This run uses the ASAP7 PDK with modified .lib files. The gates' delay, capacitance and power values were changed, so the results differ from those of the original ASAP7. The other PDK files (.lef, .gds, wire RC) are unchanged.

## src/rtl/ex_stage_md_pkg.sv

```systemverilog
// Shared definitions for the EX stage: opcodes, exception code, mul/div FSM
// state encoding and the field values of a pipeline bubble.
package ex_stage_md_pkg;

  typedef enum logic [3:0] {
    OP_NOP  = 4'd0,
    OP_AND  = 4'd1,
    OP_OR   = 4'd2,
    OP_XOR  = 4'd3,
    OP_ADDS = 4'd4,
    OP_ADDU = 4'd5,
    OP_SUBS = 4'd6,
    OP_SUBU = 4'd7,
    OP_SHRL = 4'd8,
    OP_SHLL = 4'd9,
    OP_MULU = 4'd10,
    OP_DIVU = 4'd11,
    OP_REMU = 4'd12
  } alu_op_e;

  localparam logic [2:0] EXP_OVERFLOW = 3'd4;

  localparam logic [1:0] ST_IDLE = 2'd0;
  localparam logic [1:0] ST_RUN  = 2'd1;
  localparam logic [1:0] ST_DONE = 2'd2;

  localparam logic       BUB_EN       = 1'b0;
  localparam logic       BUB_GPR_WE_N = 1'b1;
  localparam logic [1:0] BUB_MEM_OP   = 2'd0;
  localparam logic [1:0] BUB_CTRL_OP  = 2'd0;
  localparam logic [2:0] BUB_EXP_CODE = 3'd0;

  function automatic logic is_md_op(input logic [3:0] op);
    return (op == OP_MULU) || (op == OP_DIVU) || (op == OP_REMU);
  endfunction

endpackage

```

## src/rtl/ex_stage_md_md_unit.sv

```systemverilog
// Iterative multiply / divide unit: one result bit per cycle, DATA_W cycles.
//   state   | meaning
//   ST_IDLE | waiting for start; latches op and operands on start
//   ST_RUN  | iterating, down-counter r_cnt reaches 0 on the last step
//   ST_DONE | result valid, held until the pipeline accepts it (hold=0)
module md_unit
  import ex_stage_md_pkg::*;
#(
  parameter int DATA_W = 32
) (
  input  logic              clk,
  input  logic              reset,
  input  logic              i_clear,
  input  logic              i_start,
  input  logic              i_hold,
  input  logic [3:0]        i_op,
  input  logic [DATA_W-1:0] i_in_0,
  input  logic [DATA_W-1:0] i_in_1,
  output logic              o_busy,
  output logic              o_done,
  output logic [DATA_W-1:0] o_result
);

  localparam int CNT_W = $clog2(DATA_W);

  logic [1:0]        r_state;
  logic [CNT_W-1:0]  r_cnt;
  logic [3:0]        r_op;
  logic [DATA_W-1:0] r_acc;  // product accumulator / partial remainder
  logic [DATA_W-1:0] r_x;    // shifted multiplicand / dividend->quotient
  logic [DATA_W-1:0] r_y;    // shifted multiplier / divisor

  logic [DATA_W:0]   w_trial;
  logic [DATA_W-1:0] w_shift;

  // Restoring division step; a zero divisor naturally yields all-ones
  // quotient and leaves the dividend in the remainder.
  assign w_trial = {r_acc, r_x[DATA_W-1]} - {1'b0, r_y};
  assign w_shift = {r_acc[DATA_W-2:0], r_x[DATA_W-1]};

  always_ff @(posedge clk) begin
    if (reset || i_clear) begin
      r_state <= ST_IDLE;
      r_cnt   <= '0;
      r_op    <= '0;
      r_acc   <= '0;
      r_x     <= '0;
      r_y     <= '0;
    end else begin
      case (r_state)
        ST_IDLE: begin
          if (i_start) begin
            r_state <= ST_RUN;
            r_cnt   <= CNT_W'(DATA_W - 1);
            r_op    <= i_op;
            r_acc   <= '0;
            r_x     <= i_in_0;
            r_y     <= i_in_1;
          end
        end
        ST_RUN: begin
          if (r_op == OP_MULU) begin
            if (r_y[0]) r_acc <= r_acc + r_x;
            r_x <= r_x << 1;
            r_y <= r_y >> 1;
          end else if (!w_trial[DATA_W]) begin
            r_acc <= w_trial[DATA_W-1:0];
            r_x   <= {r_x[DATA_W-2:0], 1'b1};
          end else begin
            r_acc <= w_shift;
            r_x   <= {r_x[DATA_W-2:0], 1'b0};
          end
          if (r_cnt == '0) r_state <= ST_DONE;
          else             r_cnt   <= r_cnt - 1'b1;
        end
        ST_DONE: begin
          if (!i_hold) r_state <= ST_IDLE;
        end
        default: r_state <= ST_IDLE;
      endcase
    end
  end

  assign o_busy   = ((r_state == ST_IDLE) && i_start) || (r_state == ST_RUN);
  assign o_done   = (r_state == ST_DONE);
  assign o_result = (r_op == OP_DIVU) ? r_x : r_acc;

endmodule

```

## src/rtl/ex_stage_md.sv

```systemverilog
// Execute stage: single-cycle ALU, iterative mul/div, and the EX/MEM register
// with flush/stall/bubble handling.
module ex_stage_md
  import ex_stage_md_pkg::*;
#(
  parameter int DATA_W     = 32,
  parameter int ADDR_W     = 30,
  parameter int REG_ADDR_W = 5
) (
  input  logic                  clk,
  input  logic                  reset,
  input  logic                  stall,
  input  logic                  flush,
  input  logic                  int_detect,
  input  logic [ADDR_W-1:0]     id_pc,
  input  logic                  id_en,
  input  logic                  id_br_flag,
  input  logic [3:0]            id_alu_op,
  input  logic [DATA_W-1:0]     id_alu_in_0,
  input  logic [DATA_W-1:0]     id_alu_in_1,
  input  logic [1:0]            id_mem_op,
  input  logic [DATA_W-1:0]     id_mem_wr_data,
  input  logic [1:0]            id_ctrl_op,
  input  logic [REG_ADDR_W-1:0] id_dst_addr,
  input  logic                  id_gpr_we_,
  input  logic [2:0]            id_exp_code,
  output logic [ADDR_W-1:0]     ex_pc,
  output logic                  ex_en,
  output logic                  ex_br_flag,
  output logic [1:0]            ex_mem_op,
  output logic [DATA_W-1:0]     ex_mem_wr_data,
  output logic [1:0]            ex_ctrl_op,
  output logic [REG_ADDR_W-1:0] ex_dst_addr,
  output logic                  ex_gpr_we_,
  output logic [2:0]            ex_exp_code,
  output logic [DATA_W-1:0]     ex_out,
  output logic                  ex_busy
);

  localparam int SH_W = $clog2(DATA_W);
  localparam int MSB  = DATA_W - 1;

  logic [DATA_W-1:0] w_sum, w_diff, w_alu, w_md_result, w_result;
  logic [SH_W-1:0]   w_shamt;
  logic              w_ovf, w_md_op, w_md_done, w_squash, w_bubble;

  assign w_sum   = id_alu_in_0 + id_alu_in_1;
  assign w_diff  = id_alu_in_0 - id_alu_in_1;
  assign w_shamt = id_alu_in_1[SH_W-1:0];
  assign w_md_op = is_md_op(id_alu_op);

  always_comb begin
    w_alu = '0;
    w_ovf = 1'b0;
    case (id_alu_op)
      OP_AND:  w_alu = id_alu_in_0 & id_alu_in_1;
      OP_OR:   w_alu = id_alu_in_0 | id_alu_in_1;
      OP_XOR:  w_alu = id_alu_in_0 ^ id_alu_in_1;
      OP_ADDS: begin
        w_alu = w_sum;
        w_ovf = (id_alu_in_0[MSB] == id_alu_in_1[MSB]) && (w_sum[MSB] != id_alu_in_0[MSB]);
      end
      OP_ADDU: w_alu = w_sum;
      OP_SUBS: begin
        w_alu = w_diff;
        w_ovf = (id_alu_in_0[MSB] != id_alu_in_1[MSB]) && (w_diff[MSB] != id_alu_in_0[MSB]);
      end
      OP_SUBU: w_alu = w_diff;
      OP_SHRL: w_alu = id_alu_in_0 >> w_shamt;
      OP_SHLL: w_alu = id_alu_in_0 << w_shamt;
      default: w_alu = '0;
    endcase
  end

  md_unit #(.DATA_W(DATA_W)) u_md (
    .clk      (clk),
    .reset    (reset),
    .i_clear  (w_squash),
    .i_start  (id_en & w_md_op),
    .i_hold   (stall),
    .i_op     (id_alu_op),
    .i_in_0   (id_alu_in_0),
    .i_in_1   (id_alu_in_1),
    .o_busy   (ex_busy),
    .o_done   (w_md_done),
    .o_result (w_md_result)
  );

  assign w_result = w_md_op ? (w_md_done ? w_md_result : '0) : w_alu;
  assign w_squash = flush | int_detect;
  // Reset, squash, busy and invalid input all load the same bubble; stall
  // only wins over the latter two.
  assign w_bubble = reset | w_squash | (~stall & (ex_busy | ~id_en));

  always_ff @(posedge clk) begin
    if (w_bubble) begin
      ex_pc          <= '0;
      ex_en          <= BUB_EN;
      ex_br_flag     <= 1'b0;
      ex_mem_op      <= BUB_MEM_OP;
      ex_mem_wr_data <= '0;
      ex_ctrl_op     <= BUB_CTRL_OP;
      ex_dst_addr    <= '0;
      ex_gpr_we_     <= BUB_GPR_WE_N;
      ex_exp_code    <= BUB_EXP_CODE;
      ex_out         <= '0;
    end else if (!stall) begin
      ex_pc          <= id_pc;
      ex_en          <= 1'b1;
      ex_br_flag     <= id_br_flag;
      ex_mem_op      <= id_mem_op;
      ex_mem_wr_data <= id_mem_wr_data;
      ex_ctrl_op     <= id_ctrl_op;
      ex_dst_addr    <= id_dst_addr;
      ex_gpr_we_     <= w_ovf ? 1'b1 : id_gpr_we_;
      ex_exp_code    <= w_ovf ? EXP_OVERFLOW : id_exp_code;
      ex_out         <= w_result;
    end
  end

endmodule

```

## config.mk

```make
export PLATFORM = asap7
export DESIGN_NAME = ex_stage_md
export DESIGN_NICKNAME = d
export VERILOG_FILES = /design/src/rtl/ex_stage_md_pkg.sv /design/src/rtl/ex_stage_md_md_unit.sv /design/src/rtl/ex_stage_md.sv
export SDC_FILE = /design/constraint.sdc
export NUM_CORES = 1
export LEC_CHECK = 0
export ABC_CLOCK_PERIOD_IN_PS = 370
export BUFFER_PORTS_ARGS = -buffer_cell BUFx2_ASAP7_75t_R
export CAP_MARGIN = 20
export CORE_MARGIN = 1.5
export CORE_UTILIZATION = 55
export CORNER = TC
export CTS_CLUSTER_DIAMETER = 25
export DETAILED_ROUTE_END_ITERATION = 8
export PLACE_DENSITY_LB_ADDON = 0.1
export SLEW_MARGIN = 25
export SYNTH_ARGS = -nofsm -noshare
export SYNTH_HDL_FRONTEND = slang
export SYNTH_SLANG_ARGS = --single-unit
export TC_NLDM_LIB_FILES = /design/modified/asap7sc7p5t_AO_RVT_TT_nldm_211120.lib /design/modified/asap7sc7p5t_INVBUF_RVT_TT_nldm_220122.lib /design/modified/asap7sc7p5t_OA_RVT_TT_nldm_211120.lib /design/modified/asap7sc7p5t_SIMPLE_RVT_TT_nldm_211120.lib /design/modified/asap7sc7p5t_SEQ_RVT_TT_nldm_220123.lib
```

## constraint.sdc

```tcl
# times in ps, capacitances in fF
create_clock -name clk -period 370 [get_ports clk]
set_input_delay 18.5 -clock clk [delete_from_list [all_inputs] [get_ports clk]]
set_output_delay 18.5 -clock clk [all_outputs]
set_load 0.5 [all_outputs]
```

## asap7_excerpts/config.mk

```make
# Some lines of asap7/config.mk
# A value set with ?= is a default, which the design's own settings replace.
export DONT_USE_CELLS          = *x1p*_ASAP7* *xp*_ASAP7*
export DONT_USE_CELLS          += SDF* ICG*
export PLACE_DENSITY ?= 0.60
export MIN_ROUTING_LAYER       ?= M2
export MIN_CLK_ROUTING_LAYER   ?= M4
export MAX_ROUTING_LAYER       ?= M7
```

## asap7_excerpts/tech.lef

```lef
# Some lines of asap7/lef/asap7_tech_1x_201209.lef
LAYER M1
  TYPE ROUTING ;
  DIRECTION VERTICAL ;
  PITCH 0.036 ;
  WIDTH 0.018 ;
END M1
LAYER M2
  TYPE ROUTING ;
  DIRECTION HORIZONTAL ;
  WIDTH 0.018 ;
  PITCH 0.045 0.036 ;
END M2
LAYER M3
  TYPE ROUTING ;
  DIRECTION VERTICAL ;
  PITCH 0.036 ;
  WIDTH 0.018 ;
END M3
LAYER M4
  TYPE ROUTING ;
  DIRECTION HORIZONTAL ;
  PITCH 0.048 ;
  WIDTH 0.024 ;
END M4
LAYER M5
  TYPE ROUTING ;
  DIRECTION VERTICAL ;
  PITCH 0.048 ;
  WIDTH 0.024 ;
END M5
LAYER M6
  TYPE ROUTING ;
  DIRECTION HORIZONTAL ;
  PITCH 0.064 ;
  WIDTH 0.032 ;
END M6
LAYER M7
  TYPE ROUTING ;
  DIRECTION VERTICAL ;
  PITCH 0.064 ;
  WIDTH 0.032 ;
  TYPE ROUTING ;
  DIRECTION VERTICAL ;
END M7
# Some lines of asap7/lef/asap7sc7p5t_28_R_1x_220121a.lef
SITE asap7sc7p5t
  CLASS CORE ;
  SIZE 0.054 BY 0.270 ;
END asap7sc7p5t
```

## asap7_excerpts/setRC.tcl

```tcl
# Some lines of asap7/setRC.tcl
# kohm/um and fF/um, for estimates until the routed wires are extracted.
set_layer_rc -layer M2 -resistance 4.62311E-02 -capacitance 1.84542E-01
set_layer_rc -layer M3 -resistance 3.63251E-02 -capacitance 1.53955E-01
set_layer_rc -layer M4 -resistance 2.03083E-02 -capacitance 1.89434E-01
set_layer_rc -layer M5 -resistance 1.93005E-02 -capacitance 1.71593E-01
set_layer_rc -layer M6 -resistance 1.18619E-02 -capacitance 1.76146E-01
set_layer_rc -layer M7 -resistance 1.25311E-02 -capacitance 1.47030E-01
set_wire_rc -signal -resistance 3.23151E-02 -capacitance 1.73323E-01
set_wire_rc -clock -resistance 5.13971E-02 -capacitance 1.44549E-01
```

## asap7_excerpts/modified/cells.lib

```liberty
/* modified .lib (not the original values) */
/* Excerpt of the modified library that the flow read. Cells: for some kinds of gate, the type with
   the most total area after synthesis (run 1). Some cells of the worst setup path after synthesis
   (run 1) are included. Delay tables are given for some arcs of that path, cut to the rows and
   columns near its slews and loads. Of an arc's conditions, only those that set its delay on the
   path are kept. The other tables are samples, cut to their first index points. Units and nominal
   conditions, the same in each file, are given once. Everything else is left out. */
/* /design/modified/asap7sc7p5t_AO_RVT_TT_nldm_211120.lib (modified) */
library (asap7sc7p5t_AO_RVT_TT_nldm_211120) {
  delay_model : table_lookup;
  capacitive_load_unit (1,ff);
  leakage_power_unit : "1pW";
  time_unit : "1ps";
  voltage_unit : "1V";
  input_threshold_pct_fall : 50;
  input_threshold_pct_rise : 50;
  nom_voltage : 0.7;
  output_threshold_pct_fall : 50;
  output_threshold_pct_rise : 50;
  slew_lower_threshold_pct_fall : 10;
  slew_lower_threshold_pct_rise : 10;
  slew_upper_threshold_pct_fall : 90;
  slew_upper_threshold_pct_rise : 90;
  lu_table_template (delay_template_7x7_x1) {
    variable_1 : input_net_transition;
    variable_2 : total_output_net_capacitance;
  }
  power_lut_template (power_template_7x7_x1) {
    variable_1 : input_transition_time;
    variable_2 : total_output_net_capacitance;
  }
  cell (AO21x1_ASAP7_75t_R) {
    area : 0.08748;
    leakage_power () {
      value : 60.6665;
    }
    pin (Y) {
      direction : output;
      function : "(A1 * A2) + (B)";
      timing () {
        related_pin : "B";
        timing_sense : positive_unate;
        timing_type : combinational;
        when : "(!A1 * A2)";
        cell_fall (delay_template_7x7_x1) {
          index_1 ("20, 40");
          index_2 ("0.72, 1.44, 2.88");
          values ( \
            "23.1404, 25.9897, 30.9456", \
            "27.2052, 30.1506, 35.187" \
          );
        }
      }
      internal_power () {
        related_pin : "B";
        when : "(!A1 * !A2)";
        rise_power (power_template_7x7_x1) {
          index_1 ("5, 10, 20");
          index_2 ("0.72, 1.44");
          values ( \
            "0.146554, 0.152433", \
            "0.140522, 0.146069", \
            "0.134612, 0.139287" \
          );
        }
      }
    }
    pin (A1) {
      direction : input;
      capacitance : 0.561585;
      rise_capacitance : 0.561585;
      fall_capacitance : 0.552954;
    }
    pin (A2) {
      direction : input;
      capacitance : 0.57572;
      rise_capacitance : 0.57572;
      fall_capacitance : 0.575306;
    }
    pin (B) {
      direction : input;
      capacitance : 0.576444;
      rise_capacitance : 0.570155;
      fall_capacitance : 0.576444;
    }
  }
}
/* /design/modified/asap7sc7p5t_INVBUF_RVT_TT_nldm_220122.lib (modified) */
library (asap7sc7p5t_INVBUF_RVT_TT_nldm_211120) {
  lu_table_template (delay_template_7x7_x1) {
    variable_1 : input_net_transition;
    variable_2 : total_output_net_capacitance;
  }
  cell (BUFx2_ASAP7_75t_R) {
    area : 0.0729;
    leakage_power () {
      value : 80.4913;
    }
    pin (Y) {
      direction : output;
      function : "A";
      timing () {
        related_pin : "A";
        timing_sense : positive_unate;
        timing_type : combinational;
        cell_rise (delay_template_7x7_x1) {
          index_1 ("10, 20, 40, 80");
          index_2 ("5.76, 11.52");
          values ( \
            "27.8133, 39.0906", \
            "30.9044, 42.1791", \
            "36.3804, 47.7034", \
            "43.7227, 55.1065" \
          );
        }
      }
    }
    pin (A) {
      direction : input;
      capacitance : 0.705248;
      rise_capacitance : 0.705248;
      fall_capacitance : 0.705184;
    }
  }
  cell (BUFx3_ASAP7_75t_R) {
    area : 0.08748;
    pin (Y) {
      direction : output;
      function : "A";
      timing () {
        related_pin : "A";
        timing_sense : positive_unate;
        timing_type : combinational;
        cell_rise (delay_template_7x7_x1) {
          index_1 ("5, 10, 20, 40");
          index_2 ("2.88, 5.76, 11.52, 23.04");
          values ( \
            "17.3881, 21.525, 29.2434, 44.3084", \
            "19.113, 23.2474, 30.9745, 46.0287", \
            "22.3152, 26.4218, 34.066, 49.1257", \
            "27.5076, 31.6829, 39.4234, 54.4671" \
          );
        }
      }
    }
    pin (A) {
      direction : input;
      capacitance : 0.831059;
      rise_capacitance : 0.831059;
      fall_capacitance : 0.831027;
    }
  }
  cell (INVx1_ASAP7_75t_R) {
    area : 0.04374;
    leakage_power () {
      value : 30.1837;
    }
    pin (Y) {
      direction : output;
      function : "!A";
      timing () {
        related_pin : "A";
        timing_sense : negative_unate;
        timing_type : combinational;
        cell_rise (delay_template_7x7_x1) {
          index_1 ("5, 10");
          index_2 ("0.72, 1.44, 2.88");
          values ( \
            "3.66079, 5.21586, 8.25502", \
            "4.61066, 6.15643, 9.17584" \
          );
        }
      }
    }
    pin (A) {
      direction : input;
      capacitance : 0.557935;
      rise_capacitance : 0.557935;
      fall_capacitance : 0.557682;
    }
  }
}
/* /design/modified/asap7sc7p5t_OA_RVT_TT_nldm_211120.lib (modified) */
library (asap7sc7p5t_OA_RVT_TT_nldm_211120) {
  lu_table_template (delay_template_7x7_x1) {
    variable_1 : input_net_transition;
    variable_2 : total_output_net_capacitance;
  }
  power_lut_template (power_template_7x7_x1) {
    variable_1 : input_transition_time;
    variable_2 : total_output_net_capacitance;
  }
  cell (OA211x2_ASAP7_75t_R) {
    area : 0.11664;
    leakage_power () {
      value : 87.1453;
    }
    pin (Y) {
      direction : output;
      function : "(A1 * B * C) + (A2 * B * C)";
      timing () {
        related_pin : "A1";
        timing_sense : positive_unate;
        timing_type : combinational;
        cell_fall (delay_template_7x7_x1) {
          index_1 ("5, 10");
          index_2 ("1.44, 2.88, 5.76");
          values ( \
            "24.4042, 27.4547, 32.3633", \
            "25.3358, 28.3634, 33.2568" \
          );
        }
      }
      internal_power () {
        related_pin : "C";
        when : "(!A1 * A2 * B)";
        rise_power (power_template_7x7_x1) {
          index_1 ("5, 10, 20");
          index_2 ("1.44, 2.88, 5.76");
          values ( \
            "0.301044, 0.310933, 0.323567", \
            "0.297891, 0.308002, 0.321504", \
            "0.295645, 0.304981, 0.317671" \
          );
        }
      }
    }
    pin (A1) {
      direction : input;
      capacitance : 0.595472;
      rise_capacitance : 0.58941;
      fall_capacitance : 0.595472;
    }
    pin (A2) {
      direction : input;
      capacitance : 0.630628;
      rise_capacitance : 0.630314;
      fall_capacitance : 0.630628;
    }
    pin (B) {
      direction : input;
      capacitance : 0.480451;
      rise_capacitance : 0.480451;
      fall_capacitance : 0.47281;
    }
    pin (C) {
      direction : input;
      capacitance : 0.493434;
      rise_capacitance : 0.493434;
      fall_capacitance : 0.482944;
    }
  }
}
/* /design/modified/asap7sc7p5t_SIMPLE_RVT_TT_nldm_211120.lib (modified) */
library (asap7sc7p5t_SIMPLE_RVT_TT_nldm_211120) {
  lu_table_template (delay_template_7x7_x1) {
    variable_1 : input_net_transition;
    variable_2 : total_output_net_capacitance;
  }
  cell (AND2x2_ASAP7_75t_R) {
    area : 0.08748;
    leakage_power () {
      value : 101.854;
    }
    pin (Y) {
      direction : output;
      function : "(A * B)";
      timing () {
        related_pin : "A";
        timing_sense : positive_unate;
        timing_type : combinational;
        cell_rise (delay_template_7x7_x1) {
          index_1 ("10, 20, 40");
          index_2 ("1.44, 2.88, 5.76");
          values ( \
            "20.4278, 23.963, 30.1472", \
            "22.7123, 26.2414, 32.4099", \
            "26.4684, 30.0565, 36.3176" \
          );
        }
      }
    }
    pin (A) {
      direction : input;
      capacitance : 0.628324;
      rise_capacitance : 0.628324;
      fall_capacitance : 0.611134;
    }
    pin (B) {
      direction : input;
      capacitance : 0.684219;
      rise_capacitance : 0.683832;
      fall_capacitance : 0.684219;
    }
  }
  cell (FAx1_ASAP7_75t_R) {
    area : 0.20412;
    pin (CON) {
      direction : output;
      function : "(!A * !B) + (!A * !CI) + (!B * !CI)";
      timing () {
        related_pin : "CI";
        timing_sense : negative_unate;
        timing_type : combinational;
        when : "(A * !B)";
        cell_fall (delay_template_7x7_x1) {
          index_1 ("5, 10, 20, 40");
          index_2 ("0.72, 1.44, 2.88");
          values ( \
            "13.1283, 17.1034, 24.9051", \
            "14.6763, 18.6631, 26.4716", \
            "17.5633, 21.5752, 29.4718", \
            "22.7307, 27.6014, 35.4923" \
          );
        }
      }
    }
    pin (SN) {
      direction : output;
      function : "(A * B * !CI) + (A * !B * CI) + (!A * B * CI) + (!A * !B * !CI)";
    }
    pin (A) {
      direction : input;
      capacitance : 1.95485;
      rise_capacitance : 1.95092;
      fall_capacitance : 1.95485;
    }
    pin (B) {
      direction : input;
      capacitance : 2.13648;
      rise_capacitance : 2.13557;
      fall_capacitance : 2.13648;
    }
    pin (CI) {
      direction : input;
      capacitance : 1.59907;
      rise_capacitance : 1.59676;
      fall_capacitance : 1.59907;
    }
  }
  cell (MAJx2_ASAP7_75t_R) {
    area : 0.13122;
    leakage_power () {
      value : 129.783;
    }
    pin (Y) {
      direction : output;
      function : "(A * B) + (A * C) + (B * C)";
    }
    pin (A) {
      direction : input;
      capacitance : 0.639451;
      rise_capacitance : 0.639062;
      fall_capacitance : 0.639451;
    }
    pin (B) {
      direction : input;
      capacitance : 1.20665;
      rise_capacitance : 1.19708;
      fall_capacitance : 1.20665;
    }
    pin (C) {
      direction : input;
      capacitance : 1.02614;
      rise_capacitance : 1.02614;
      fall_capacitance : 1.02525;
    }
  }
  cell (NAND2x1_ASAP7_75t_R) {
    area : 0.08748;
    leakage_power () {
      value : 51.0919;
    }
    pin (Y) {
      direction : output;
      function : "(!A) + (!B)";
      timing () {
        related_pin : "A";
        timing_sense : negative_unate;
        timing_type : combinational;
        cell_rise (delay_template_7x7_x1) {
          index_1 ("5, 10, 20");
          index_2 ("0.72, 1.44");
          values ( \
            "8.61299, 11.0733", \
            "10.0368, 12.5778", \
            "13.0731, 15.5662" \
          );
        }
      }
    }
    pin (A) {
      direction : input;
      capacitance : 1.0694;
      rise_capacitance : 1.0694;
      fall_capacitance : 1.03029;
    }
    pin (B) {
      direction : input;
      capacitance : 1.06956;
      rise_capacitance : 1.06795;
      fall_capacitance : 1.06956;
    }
  }
  cell (NOR2x1_ASAP7_75t_R) {
    area : 0.08748;
    leakage_power () {
      value : 50.0583;
    }
    pin (Y) {
      direction : output;
      function : "(!A * !B)";
      timing () {
        related_pin : "A";
        timing_sense : negative_unate;
        timing_type : combinational;
        cell_rise (delay_template_7x7_x1) {
          index_1 ("5, 10, 20");
          index_2 ("0.72, 1.44");
          values ( \
            "5.41275, 7.04902", \
            "6.28966, 7.93885", \
            "7.68195, 9.51706" \
          );
        }
      }
    }
    pin (A) {
      direction : input;
      capacitance : 0.881197;
      rise_capacitance : 0.848094;
      fall_capacitance : 0.881197;
    }
    pin (B) {
      direction : input;
      capacitance : 0.895118;
      rise_capacitance : 0.895118;
      fall_capacitance : 0.892945;
    }
  }
  cell (OR2x2_ASAP7_75t_R) {
    area : 0.08748;
    leakage_power () {
      value : 124.654;
    }
    pin (Y) {
      direction : output;
      function : "(A) + (B)";
      timing () {
        related_pin : "A";
        timing_sense : positive_unate;
        timing_type : combinational;
        cell_rise (delay_template_7x7_x1) {
          index_1 ("5, 10");
          index_2 ("1.44, 2.88, 5.76");
          values ( \
            "9.53195, 11.27, 14.3792", \
            "10.4408, 12.1871, 15.2978" \
          );
        }
      }
    }
    pin (A) {
      direction : input;
      capacitance : 0.643531;
      rise_capacitance : 0.629232;
      fall_capacitance : 0.643531;
    }
    pin (B) {
      direction : input;
      capacitance : 0.66137;
      rise_capacitance : 0.66137;
      fall_capacitance : 0.65984;
    }
  }
  cell (XNOR2x2_ASAP7_75t_R) {
    area : 0.16038;
    leakage_power () {
      value : 212.883;
    }
    pin (Y) {
      direction : output;
      function : "(A * B) + (!A * !B)";
      timing () {
        related_pin : "A";
        timing_sense : positive_unate;
        timing_type : combinational;
        when : "B";
        cell_rise (delay_template_7x7_x1) {
          index_1 ("5, 10, 20");
          index_2 ("1.44, 2.88, 5.76");
          values ( \
            "14.3002, 16.7136, 20.8581", \
            "15.0542, 17.4673, 21.6126", \
            "16.5223, 18.9274, 23.0573" \
          );
        }
      }
    }
    pin (A) {
      direction : input;
      capacitance : 0.953202;
      rise_capacitance : 0.949025;
      fall_capacitance : 0.953202;
    }
    pin (B) {
      direction : input;
      capacitance : 0.921541;
      rise_capacitance : 0.921541;
      fall_capacitance : 0.819055;
    }
  }
}
/* /design/modified/asap7sc7p5t_SEQ_RVT_TT_nldm_220123.lib (modified) */
library (asap7sc7p5t_SEQ_RVT_TT_nldm_220123) {
  lu_table_template (delay_template_7x7) {
    variable_1 : input_net_transition;
    variable_2 : total_output_net_capacitance;
  }
  power_lut_template (passive_power_template_7x1) {
    variable_1 : input_transition_time;
  }
  cell (DFFHQNx1_ASAP7_75t_R) {
    area : 0.2916;
    leakage_power () {
      value : 105.679;
    }
    pin (QN) {
      direction : output;
      function : "IQN";
      timing () {
        related_pin : "CLK";
        timing_sense : non_unate;
        timing_type : rising_edge;
        cell_rise (delay_template_7x7) {
          index_1 ("5, 10, 20");
          index_2 ("0.72, 1.44, 2.88");
          values ( \
            "32.8199, 36.2309, 41.7864", \
            "34.0279, 37.4428, 42.9995", \
            "36.3087, 39.7246, 45.2806" \
          );
        }
      }
    }
    pin (CLK) {
      direction : input;
      capacitance : 0.52221;
      rise_capacitance : 0.521914;
      fall_capacitance : 0.52221;
      internal_power () {
        when : "(!D * !QN)";
        fall_power (passive_power_template_7x1) {
          index_1 ("5, 10, 20");
          values ( \
            "0.694343, 0.69019, 0.683052" \
          );
        }
      }
    }
    pin (D) {
      direction : input;
      capacitance : 0.614704;
      rise_capacitance : 0.614704;
      fall_capacitance : 0.611277;
    }
    ff (IQN,IQNN) {
      clocked_on : "CLK";
      next_state : "!D";
    }
  }
}
```

(results with the modified .lib)
# Word level (Yosys, flattened, before mapping)
# Cells that the tools add are included.
dict set report op_classes {
  bitwise_logic 11
  shifts 2
  eq_ne 26
  muxes 26
  n_reduce_logical 18
  addsub 5
}
# op n
set ops {}
lappend ops {{32-bit 2-to-1 mux} 10}
lappend ops {{32-bit case mux with 7 select lines} 1}
lappend ops {{32-bit case mux with 2 select lines} 3}
lappend ops {{32-bit adder} 2}
lappend ops {{33-bit by 32-bit subtractor with 33-bit output} 1}
lappend ops {{32-bit bitwise AND} 1}
lappend ops {{32-bit OR} 1}
lappend ops {{32-bit by 5-bit << shifter with 32-bit output} 1}
lappend ops {{32-bit by 5-bit >> shifter with 32-bit output} 1}
lappend ops {{32-bit subtractor} 1}
lappend ops {{32-bit XOR} 1}
lappend ops {{4-bit == test, second input constant} 7}
lappend ops {{4-bit by 3-bit == test with 1-bit output, second input constant} 4}
lappend ops {{3-bit AND reduction} 4}
lappend ops {{5-bit 2-to-1 mux} 2}
lappend ops {{5-bit case mux with 2 select lines} 1}
lappend ops {{4-bit by 2-bit == test with 1-bit output, second input constant} 2}
lappend ops {{2-bit 2-to-1 mux} 3}
lappend ops {{2-bit by 1-bit inequality test with 1-bit output, second input constant} 3}
lappend ops {{2-bit case mux with 3 select lines} 1}
lappend ops {{5-bit zero test} 1}
lappend ops {{5-bit by 1-bit subtractor with 5-bit output, second input constant} 1}
lappend ops {{4-bit by 1-bit == test with 1-bit output, second input constant} 1}
lappend ops {{1-bit logical OR} 4}
lappend ops {{17 further kinds} 31}
dict set report totals {
  reg_bits 216
  out_inout_bits 110
  inputBits 150
}

# Depth between registers and ports, before layout
# Gate-level depths: netlist (run 1).
dict set report depth {
  word_depth 9
  mapped_depth 15
}

# Modules after synthesis
# A second synthesis (run 1) with hierarchy kept.
dict set report unflattened {
  cells_unflattened 3115
  hier_area_um2 349.147
}
# mod area_per_inst_um2 cells_each instances seq_area_each_um2
set by_module_without_submodules {}
lappend by_module_without_submodules {ex_stage_md 201.277 1859 1 31.784}
lappend by_module_without_submodules {md_unit 147.870 1256 1 31.201}

# Worst setup path after synthesis (run 1)
# OpenSTA, ideal clock, no wires.
dict set report synth_path {
  path_kind {input to register}
  start {input id_alu_in_1[0]}
  end {register ex_out[18]}
  setup_slack_ps -34.4
  path_buffers 4
  cell_stages 15
  t_arrival_ps 400.2
  cell_sequence {BUFx3 -> BUFx3 -> BUFx2 -> BUFx3 -> AND2x2 -> FAx1 -> AO21x1 -> AO21x1 -> AO31x2 -> AO21x1 -> AO22x1 -> AO21x1 -> AO221x1 -> OA21x2 -> OA211x2}
}
dict set report synth_between {
  elab_chain_len 3
  word_cells_on_any_way 6
}
# item line
set synth_lines {}
lappend synth_lines {{start, declared} ex_stage_md.sv:20} ;# input logic [DATA_W-1:0] id_alu_in_1,
lappend synth_lines {{32-bit adder (tied with other cells)} ex_stage_md.sv:47} ;# assign w_sum = id_alu_in_0 + id_alu_in_1;
lappend synth_lines {{32-bit case mux with 7 select lines (*)} ex_stage_md.sv:55} ;# case (id_alu_op)
lappend synth_lines {{32-bit 2-to-1 mux (*)} ex_stage_md.sv:89} ;# assign w_result = w_md_op ? (w_md_done ? w_md_result : '0) : w_alu;
lappend synth_lines {{end signal, assigned} ex_stage_md.sv:117} ;# ex_out <= w_result;
lappend synth_lines {{end, declared} ex_stage_md.sv:36} ;# output logic [DATA_W-1:0] ex_out,
# Every way passes the cells marked *; elsewhere a longest branch is shown, timed or not.
# A chain may end at the register's enable or synchronous reset.

# Worst setup path after layout (run 1)
dict set report layout_path {
  start {register u_md.r_x[31]}
  end {register u_md.r_acc[21]}
}
dict set report layout_between {
  elab_chain_len 4
}
# item line
set layout_lines {}
lappend layout_lines {{start, declared} ex_stage_md_md_unit.sv:30} ;# logic [DATA_W-1:0] r_x;
lappend layout_lines {{start signal, assigned} ex_stage_md_md_unit.sv:57} ;# r_x <= i_in_0;
lappend layout_lines {{start signal, assigned} ex_stage_md_md_unit.sv:64} ;# r_x <= r_x << 1;
lappend layout_lines {{start signal, assigned} ex_stage_md_md_unit.sv:68} ;# r_x <= {r_x[DATA_W-2:0], 1'b1};
lappend layout_lines {{33-bit by 32-bit subtractor with 33-bit output} ex_stage_md_md_unit.sv:38} ;# assign w_trial = {r_acc, r_x[DATA_W-1]} - {1'b0, r_y};
lappend layout_lines {{32-bit 2-to-1 mux} ex_stage_md_md_unit.sv:66} ;# end else if (!w_trial[DATA_W]) begin
lappend layout_lines {{32-bit 2-to-1 mux} ex_stage_md_md_unit.sv:62} ;# if (r_op == OP_MULU) begin
lappend layout_lines {{32-bit case mux with 2 select lines} ex_stage_md_md_unit.sv:50} ;# case (r_state)
lappend layout_lines {{end signal, assigned} ex_stage_md_md_unit.sv:63} ;# if (r_y[0]) r_acc <= r_acc + r_x;
lappend layout_lines {{end signal, assigned} ex_stage_md_md_unit.sv:67} ;# r_acc <= w_trial[DATA_W-1:0];
lappend layout_lines {{end signal, assigned} ex_stage_md_md_unit.sv:70} ;# r_acc <= w_shift;
lappend layout_lines {{end, declared} ex_stage_md_md_unit.sv:29} ;# logic [DATA_W-1:0] r_acc;
# Every way passes these cells.

# Cells and area after synthesis (run 1), for the excerpt's cell types
# cell_type n area_um2
set synth_cells_by_type {}
lappend synth_cells_by_type {DFFHQNx1 216 62.986}
lappend synth_cells_by_type {OA211x2 284 33.126}
lappend synth_cells_by_type {AO21x1 362 31.668}
lappend synth_cells_by_type {XNOR2x2 133 21.331}
lappend synth_cells_by_type {AND2x2 243 21.258}
lappend synth_cells_by_type {BUFx2 222 16.184}
lappend synth_cells_by_type {NAND2x1 167 14.609}
lappend synth_cells_by_type {MAJx2 104 13.647}
lappend synth_cells_by_type {INVx1 308 13.472}
lappend synth_cells_by_type {NOR2x1 137 11.985}
lappend synth_cells_by_type {OR2x2 130 11.372}
lappend synth_cells_by_type {FAx1 4 0.816}
lappend synth_cells_by_type {BUFx3 9 0.787}
lappend synth_cells_by_type {{other types (31)} 832 102.920}
lappend synth_cells_by_type {{all cells} 3151 356.160}

# Cell delays on the worst setup path before layout (run 1)
# OpenSTA, ideal clock, no wires.
dict set report synth_launch {
  path_kind {input to register}
  port_arrival_ps 18.5
}
# cell_type arc edge_in_out in_slew_ps output_load_fF cell_delay_ps
set synth_arcs {}
lappend synth_arcs {BUFx3 {A -> Y} {rise -> rise} 0.0 7.72 22.4}
lappend synth_arcs {BUFx3 {A -> Y} {rise -> rise} 26.1 7.91 30.9}
lappend synth_arcs {BUFx2 {A -> Y} {rise -> rise} 26.9 7.63 36.5}
lappend synth_arcs {BUFx3 {A -> Y} {rise -> rise} 36.4 7.51 33.1}
lappend synth_arcs {AND2x2 {A -> Y} {rise -> rise} 26.0 1.60 24.2}
lappend synth_arcs {FAx1 {CI -> CON} {rise -> fall} 12.5 1.26 18.4}
lappend synth_arcs {AO21x1 {B -> Y} {fall -> fall} 27.6 1.11 26.2}
lappend synth_arcs {AO21x1 {A1 -> Y} {fall -> fall} 12.0 2.49 27.0}
lappend synth_arcs {AO31x2 {A2 -> Y} {fall -> fall} 19.9 2.01 22.8}
lappend synth_arcs {AO21x1 {A1 -> Y} {fall -> fall} 10.5 1.00 21.2}
lappend synth_arcs {AO22x1 {B2 -> Y} {fall -> fall} 11.0 2.08 29.6}
lappend synth_arcs {AO21x1 {A2 -> Y} {fall -> fall} 18.8 1.72 25.4}
lappend synth_arcs {AO221x1 {B1 -> Y} {fall -> fall} 15.3 0.69 27.6}
lappend synth_arcs {OA21x2 {B -> Y} {fall -> fall} 11.4 0.60 13.5}
lappend synth_arcs {OA211x2 {A1 -> Y} {fall -> fall} 6.6 0.61 22.9}
dict set report synth_capture {
  t_arrival_ps 400.2
  t_required_ps 365.8
  setup_slack_ps -34.4
}

(results with the modified .lib)
==> results of run 1 <==
[metal layers]
metal | part of all wire [%] | GRT usage [%] | wire (um)
M3 | 48 | 33.4 | 5540
M2 | 34 | 37.8 | 3940
M7 | 0 | 0 | 0
M6 | 0.018 | 0 | 2
M4 | 15 | 4.43 | 1690
M5 | 2.2 | 2.30 | 255
[worst min path at each step]
stage | to | depth (start not counted) | startpoint | slack [ps]
finish | u_md.r_y[7] | 4 | id_alu_in_1[7] | -1
global route | u_md.r_y[7] | 4 | id_alu_in_1[7] | 0.2
CTS | ex_out[8] | 5 | id_alu_in_1[8] | 0.09
detailed placement | ex_exp_code[0] | 2 | ex_exp_code[0] | 41
global placement | ex_exp_code[0] | 2 | ex_exp_code[0] | 41
floorplan | ex_exp_code[0] | 2 | ex_exp_code[0] | 39
[sequential cells by signal, summed over array words and instances (netlist names)]
signal	flops
ex_mem_wr_data	32
ex_ctrl_op	2
ex_en	1
ex_gpr_we_	1
u_md.r_acc	32
u_md.r_state	2
u_md.r_x	32
ex_out	32
u_md.r_op	4
u_md.r_y	32
ex_mem_op	2
u_md.r_cnt	5
ex_dst_addr	5
ex_exp_code	3
ex_pc	30
ex_br_flag	1
[cell families after synthesis]
| family | share of synthesized area, % |
|---|---|
| simple gates | 23.5 |
| compound gates | 36.9 |
| buf+inv | 8.71 |
| fa+ha+maj | 4.06 |
| xor+xnor | 9.19 |
| flops | 17.7 |
[area by class of cell]
class / instances / area [um^2]
clock inverters: 8 / 1.50
well taps: 233 / 6.79
flip-flops and latches: 216 / 63.0
multi-input cells: 2392 / 262
inverters: 308 / 13.5
repair buffers: 654 / 50.9
clock buffers: 13 / 3.73
fillers: 3434 / 237
[worst min-delay path: cells and delay by family]
family          cells  cell delay, ps
compound gates      2              45
buf+inv             2              39
[layout by cell type, fill, tap and decap left out, types with 5 or more instances in the layout]
cell type             netlist  layout
BUFx3_ASAP7_75t_R           9     102
NOR2x1_ASAP7_75t_R        137     137
AND3x1_ASAP7_75t_R         76      76
OA21x2_ASAP7_75t_R        175     175
AO32x1_ASAP7_75t_R         41      41
AOI221x1_ASAP7_75t_R        9       9
MAJx2_ASAP7_75t_R         104     104
OR5x1_ASAP7_75t_R          12      12
OA31x2_ASAP7_75t_R         11      11
AOI211x1_ASAP7_75t_R       55      55
XNOR2x2_ASAP7_75t_R       133     133
AO221x1_ASAP7_75t_R        50      50
INVx1_ASAP7_75t_R         308     308
NAND3x1_ASAP7_75t_R         5       5
AND4x1_ASAP7_75t_R         23      23
OAI21x1_ASAP7_75t_R        33      33
OA211x2_ASAP7_75t_R       284     284
AND2x2_ASAP7_75t_R        243     243
OR4x1_ASAP7_75t_R          37      37
OA22x2_ASAP7_75t_R         22      22
OA222x2_ASAP7_75t_R         9       9
AO31x2_ASAP7_75t_R         12      12
DFFHQNx1_ASAP7_75t_R      216     215
AO21x1_ASAP7_75t_R        362     362
AOI21x1_ASAP7_75t_R        44      44
NAND2x1_ASAP7_75t_R       167     167
XOR2x2_ASAP7_75t_R         70      70
BUFx2_ASAP7_75t_R         222     536
BUFx6f_ASAP7_75t_R          4      11
AO22x1_ASAP7_75t_R         18      18
OR3x1_ASAP7_75t_R          90      90
OAI22x1_ASAP7_75t_R        14      14
OR2x2_ASAP7_75t_R         130     130
BUFx16f_ASAP7_75t_R         0      10
[report_power, final]
part	switching (mW)	internal, mW
Combinational	0.437	0.585
Clock	0.301	0.357
Sequential	0.00755	0.850
Total	0.746	1.79
[metrics by stage]
stage               area (um^2)  total power [mW]  instances
CTS                         401              2.52       3823
detailed placement          376              1.82       3522
finish                      402              2.54       3824
global placement            376              1.82       3522
floorplan                   356              1.68       3151
global route                402              2.58       3824
[what timing repair did]
action / 4_1_cts / 5_1_grt
hold buffers: 280 / 1
hold endpoints to repair: 128 / 1
resized for setup: 0 / 1
setup endpoints to repair: 0 / 11
==> run summary, run 1 <==
Critical path destination: u_md.r_acc[21]
Clock tree from TritonCTS: done
Worst path arrival time: 450 ps
Worst Setup Slack, final: 1.09 ps
IO Count: 260
Depth of the most critical reg-to-reg path: 12
Detailed-router iteration count before antenna repair: 8
WP data required: 451 ps
Routed wirelength normalized by instance count: 2.99 um
TritonCTS Sinks: 216
Row count: 93
Die Height: 28.4 um
Pin count of the biggest net entering global routing: 98
Worst hold-check path type: in -> reg
Final Hold Vio Count: 1
CTS root buffer: BUFx8_ASAP7_75t_R
Via density per instance: 8.71
DIE AREA: 809 um^2
Clock buffer depth: 3
Post-CTS clock slew at the launch and capture registers of the worst setup and hold paths: 27 ps
Total power per unit cell area: 6320 nW/um^2
Total of max-cap violations: 0
Post-synthesis instance area: 356 um^2
Area delta synth->final: 12.7%
Overall Global Routing Usage: 16.1%
Final critical-path required period: 369 ps
Maximum level of the CTS H-tree: 1
Cell family with most CP delay: simple AND/OR/NAND/NOR gates
Final setup violation count: 0
Leading post-synthesis cells by cell area: DFFHQNx1_ASAP7_75t_R, OA211x2_ASAP7_75t_R, AO21x1_ASAP7_75t_R, XNOR2x2_ASAP7_75t_R, AND2x2_ASAP7_75t_R
Highest-delay cell along the critical path: AND4x2_ASAP7_75t_R
Violated checks: negative hold slack
Count of yosys warnings during synthesis: 1
Buffers and inverters on the worst path: 1
CP Launch Point: u_md.r_x[31]
Vias: 33300
R2r startpoint: u_md.r_x[31]
Final wirelength: 11.4 mm
Cells along the critical path: AND2x2 > FAx1 > MAJx2 > OA211x2 > OAI21x1 > AO21x1 > AND4x2 > NOR2x1 > BUFx3 > OAI21x1 > AND3x1 > OA21x2
Global-route wire length before repair: 16.5 mm
Final critical-path share of the clock period: 99.7%
Critical R2R Capture: u_md.r_acc[21]
Register bit total from synthesis: 216
Global placement routability congestion: 0.661
Top fanout value on the critical path: 9
Residual antenna-violating net count after detailed routing: 0
CORE AREA: 639 um^2
Cell leakage power: 238 nW
RSZ-0062 raised after global routing: true
Largest area contributor in the netlist: DFFHQNx1_ASAP7_75t_R
Total clock buffers created by CTS: 13
Most frequently used flop master after synthesis: DFFHQNx1_ASAP7_75t_R
Grt ovf: 0
Number of max-slew violations in the final report: 0
Slew HR: 45.0%
Mean post-synth cell area: 0.113 um^2
Starting Density: 55.8%
Count of nets after finishing: 3739
Port Buffer Count: 259
Width of the chip: 28.4 um
Worst-case register-to-register setup slack: 1 ps
Setup crit end kind: register
Largest clock skew in the final design: 11.5 ps
Async set-reset flop share out of synthesis: 0%
Setup Buffers After CTS: 0
CP Launch Type: register
Library cell appearing most often on the critical path: OAI21x1_ASAP7_75t_R
Depth of the critical timing path with buffers and inverters included: 12
Drt first-iter violations: 903
Proportion of layout cells with a drive suffix above 1: 52.3%
Final Util: 62.9%
Most instantiated library cell after synthesis: AO21x1_ASAP7_75t_R
Clock latency at the later pin of the worst-skew pair: 93 ps
Synthesized net count: 3305
Worst-case setup slack after placement: 7.79 ps
Vias in the first global route: 28700
Largest stage delay on the critical path: 47 ps
Worst Setup Path Type: reg -> reg
Hold_ws: -1.48 ps
Post-detailed-route DRC marker count: 0
Synth top area share: 17.7%
Outcome: finished, violations left
DP HPWL: 8.72 mm
Post-synthesis sequential area ratio: 17.7%
Number of distinct library cells after synthesis: 44
Sum of negative setup slack: 0 ps
Actual transition at the worst max-transition pin: 176 ps
Most frequent cells after synthesis: AO21x1_ASAP7_75t_R, INVx1_ASAP7_75t_R, OA211x2_ASAP7_75t_R
Synth Instances: 3151
Max Fclk: 2710 MHz
Antenna diode instance count: 0
Max IR drop VDD: 6060 uV
Note: power is estimated with default switching activity, not from simulation.
==> inputs of run 2 (changes only) <==
Settings changed: CORE_ASPECT_RATIO set to 0.7.
(results with the modified .lib)
==> run summary, run 2 (synthesis results as in run 1) <==
Clock buffer depth: 3 (unchanged)
Total power per unit cell area: 6380 nW/um^2 (+0.83%)
Final critical-path required period: 364 ps (-5.36 ps)
Power share of the clock group: 25.9% (about the same)
Starting Density: 55.6% (-0.14 points)
Actual transition at the worst max-transition pin: 239 ps (+63.5 ps)
Slew HR: 25.2% (-20 points)
Maximum level of the CTS H-tree: 1 (unchanged)
IO Count: 260 (unchanged)
M3 capacity usage during global routing: 31.0% (-2.5 points)
Final Hold Vio Count: 0 (-1)
Sequential fraction of design power: 33.5% (-0.3 points)
Area of all placed cells without fillers: 401 um^2 (-0.14%)
Final Util: 62.6% (-0.25 points)
Worst path arrival time: 445 ps (-5 ps)
Max IR drop VDD: 4050 uV (-33%)
Detailed-router iteration count before antenna repair: 4 (-4)
Number of max-slew violations in the final report: 0 (unchanged)
CP Launch Point: u_md.r_y[0]
Largest clock skew in the final design: 10.5 ps (-0.996 ps)
Global placement routability congestion: 0.688 (+4.1%)
Depth of the most critical reg-to-reg path: 13 (+1)
CP Launch Type: register
CORE AREA: 640 um^2 (+0.25%)
Non-Filler Instances: 3800 (-0.63%)
Width of the chip: 33.4 um (+17%)
Residual antenna-violating net count after detailed routing: 0 (unchanged)
Share of power burned in combinational logic: 40.6% (+0.3 points)
CTS root buffer: BUFx8_ASAP7_75t_R
Grt M4 use: 6.75% (+2.3 points)
Row count: 78 (-16%)
Startpoint of the tightest hold check path: id_mem_op[1]
Via density per instance: 8.84 (+1.4%)
Proportion of layout cells with a drive suffix above 1: 52.5% (+0.17 points)
Vias in the first global route: 28900 (+0.76%)
WP data required: 452 ps (about the same)
RSZ-0062 raised after global routing: true
Pin count of the biggest net entering global routing: 92 (-6.1%)
Cells along the critical path: INVx1 > AND2x2 > FAx1 > MAJx2 > OA211x2 > OAI21x1 > AO21x1 > AND4x2 > BUFx3 > OA21x2 > XNOR2x2 > AO21x1 > AND2x2
P_sw: 739 uW (-0.94%)
Global-route wire length before repair: 17.1 mm (+3.2%)
P_int: 1.82 mW (+1.4%)
TritonCTS Sinks: 216 (unchanged)
Worst-case register-to-register setup slack: 6 ps (+5 ps)
Overall Global Routing Usage: 16.5% (+0.42 points)
Setup crit end kind: register
Most common cell after layout, fill and taps aside: BUFx2_ASAP7_75t_R
R2r startpoint: u_md.r_y[0]
Grt ovf: 0 (unchanged)
Instance area after placement: 375 um^2 (-0.10%)
Max Fclk: 2750 MHz (+1.5%)
Final critical-path share of the clock period: 98.3% (-1.4 points)
Post-detailed-route DRC marker count: 0 (unchanged)
Clock tree from TritonCTS: done
Cell leakage power: 239 nW (+0.29%)
Drt first-iter violations: 900 (-0.33%)
Post-CTS clock slew at the launch and capture registers of the worst setup and hold paths: 21 ps (-6 ps)
Top fanout value on the critical path: 6 (-3)
Inst Count DP: 3495 (-0.77%)
Area delta synth->final: 12.6%
Outcome: finished, final reports clean
Worst hold path cell count: 5 (+1)
GRT busiest layer: M2
Antenna diode instance count: 0 (unchanged)
Highest-delay cell along the critical path: AND4x2_ASAP7_75t_R
Worst Setup Path Type: reg -> reg
Total of max-cap violations: 0 (unchanged)
Count of nets after finishing: 3752 (+0.35%)
Largest stage delay on the critical path: 51 ps (+4 ps)
Total clock buffers created by CTS: 12 (-1)
Final wirelength: 11.7 mm (+2.8%)
DIE AREA: 812 um^2 (+0.30%)
Worst hold-check path type: in -> reg
Vias: 33600 (+0.79%)
Die Height: 24.3 um (-15%)
Final setup violation count: 0 (unchanged)
Switching part of the total power: 28.9% (-0.47 points)
Clock latency at the later pin of the worst-skew pair: 89 ps (-4 ps)
Port Buffer Count: 259 (unchanged)
Commonest cells after routing, fill and taps aside: BUFx2_ASAP7_75t_R, AO21x1_ASAP7_75t_R, INVx1_ASAP7_75t_R, OA211x2_ASAP7_75t_R, AND2x2_ASAP7_75t_R
M2 Usage GRT: 40.5% (+2.7 points)
DP HPWL: 9.00 mm (+3.2%)
Routed wirelength normalized by instance count: 3.09 um (+3.5%)
## run 2: final cells by class
class,count,area (um^2)
clock buffer,16,4.17
tap,196,5.72
fill,3490,239
inverter,308,13.5
clock inverter,4,0.335
timing repair buffer,668,52.0
sequential,216,63.0
multi-input combinational,2392,262
## run 2: through the flow
| step | worst slack (ps) | hold WS [ps] | TNS, ps | total power [mW] |
|---|---|---|---|---|
| after CTS | 0.152 | 0.00416 | 0 | 2.53 |
| after floorplan | 0.368 | 39.4 | 0 | 1.68 |
| after global routing | -1.65 | 1.81 | -3.28 | 2.60 |
| after global placement | 8.80 | 41.4 | 0 | 1.82 |
| final | 6.44 | 4.48 | 0 | 2.56 |
| after detailed placement | 5.51 | 42.9 | 0 | 1.83 |
## run 2: critical path: cells and delay by family (launching register included)
family | cells | cell delay, ps
simple gates | 3 | 91
xor+xnor | 1 | 21
fa+ha+maj | 2 | 57
buf+inv | 2 | 39
compound gates | 5 | 108
flops | 1 | 40
## run 2: routing by layer
metal / vias to the layer above / wire [um]
M1: 12100 / -
M5: 22 / 321
M7: - / 0
M4: 349 / 2030
M3: 3151 / 5150
M6: 0 / 12
M2: 18000 / 4240
## run 2: what timing repair did
item,CTS,global route
endpoints found under the setup margin,1,12
resized for setup,1,5
gates cloned,0,1
setup buffers,0,3
pin swaps,0,3
endpoints found under the hold margin,132,3
hold buffers,278,3
## run 2: path summary, 6_finish.rpt
kind | end
worst max-delay path | u_md.r_acc[8]
worst min-delay path | ex_mem_op[1]
worst max register to register | u_md.r_acc[8]
worst min register to register | ex_out[1]
## run 2: power by group through the flow
| stage | Sequential (mW) | Clock (mW) | Combinational, mW |
|---|---|---|---|
| after global routing | 0.856 | 0.683 | 1.06 |
| after detailed placement | 0.891 | 0 | 0.936 |
| after global placement | 0.890 | 0 | 0.931 |
| after floorplan | 0.889 | 0 | 0.796 |
| after CTS | 0.859 | 0.662 | 1.01 |
| final | 0.856 | 0.663 | 1.04 |
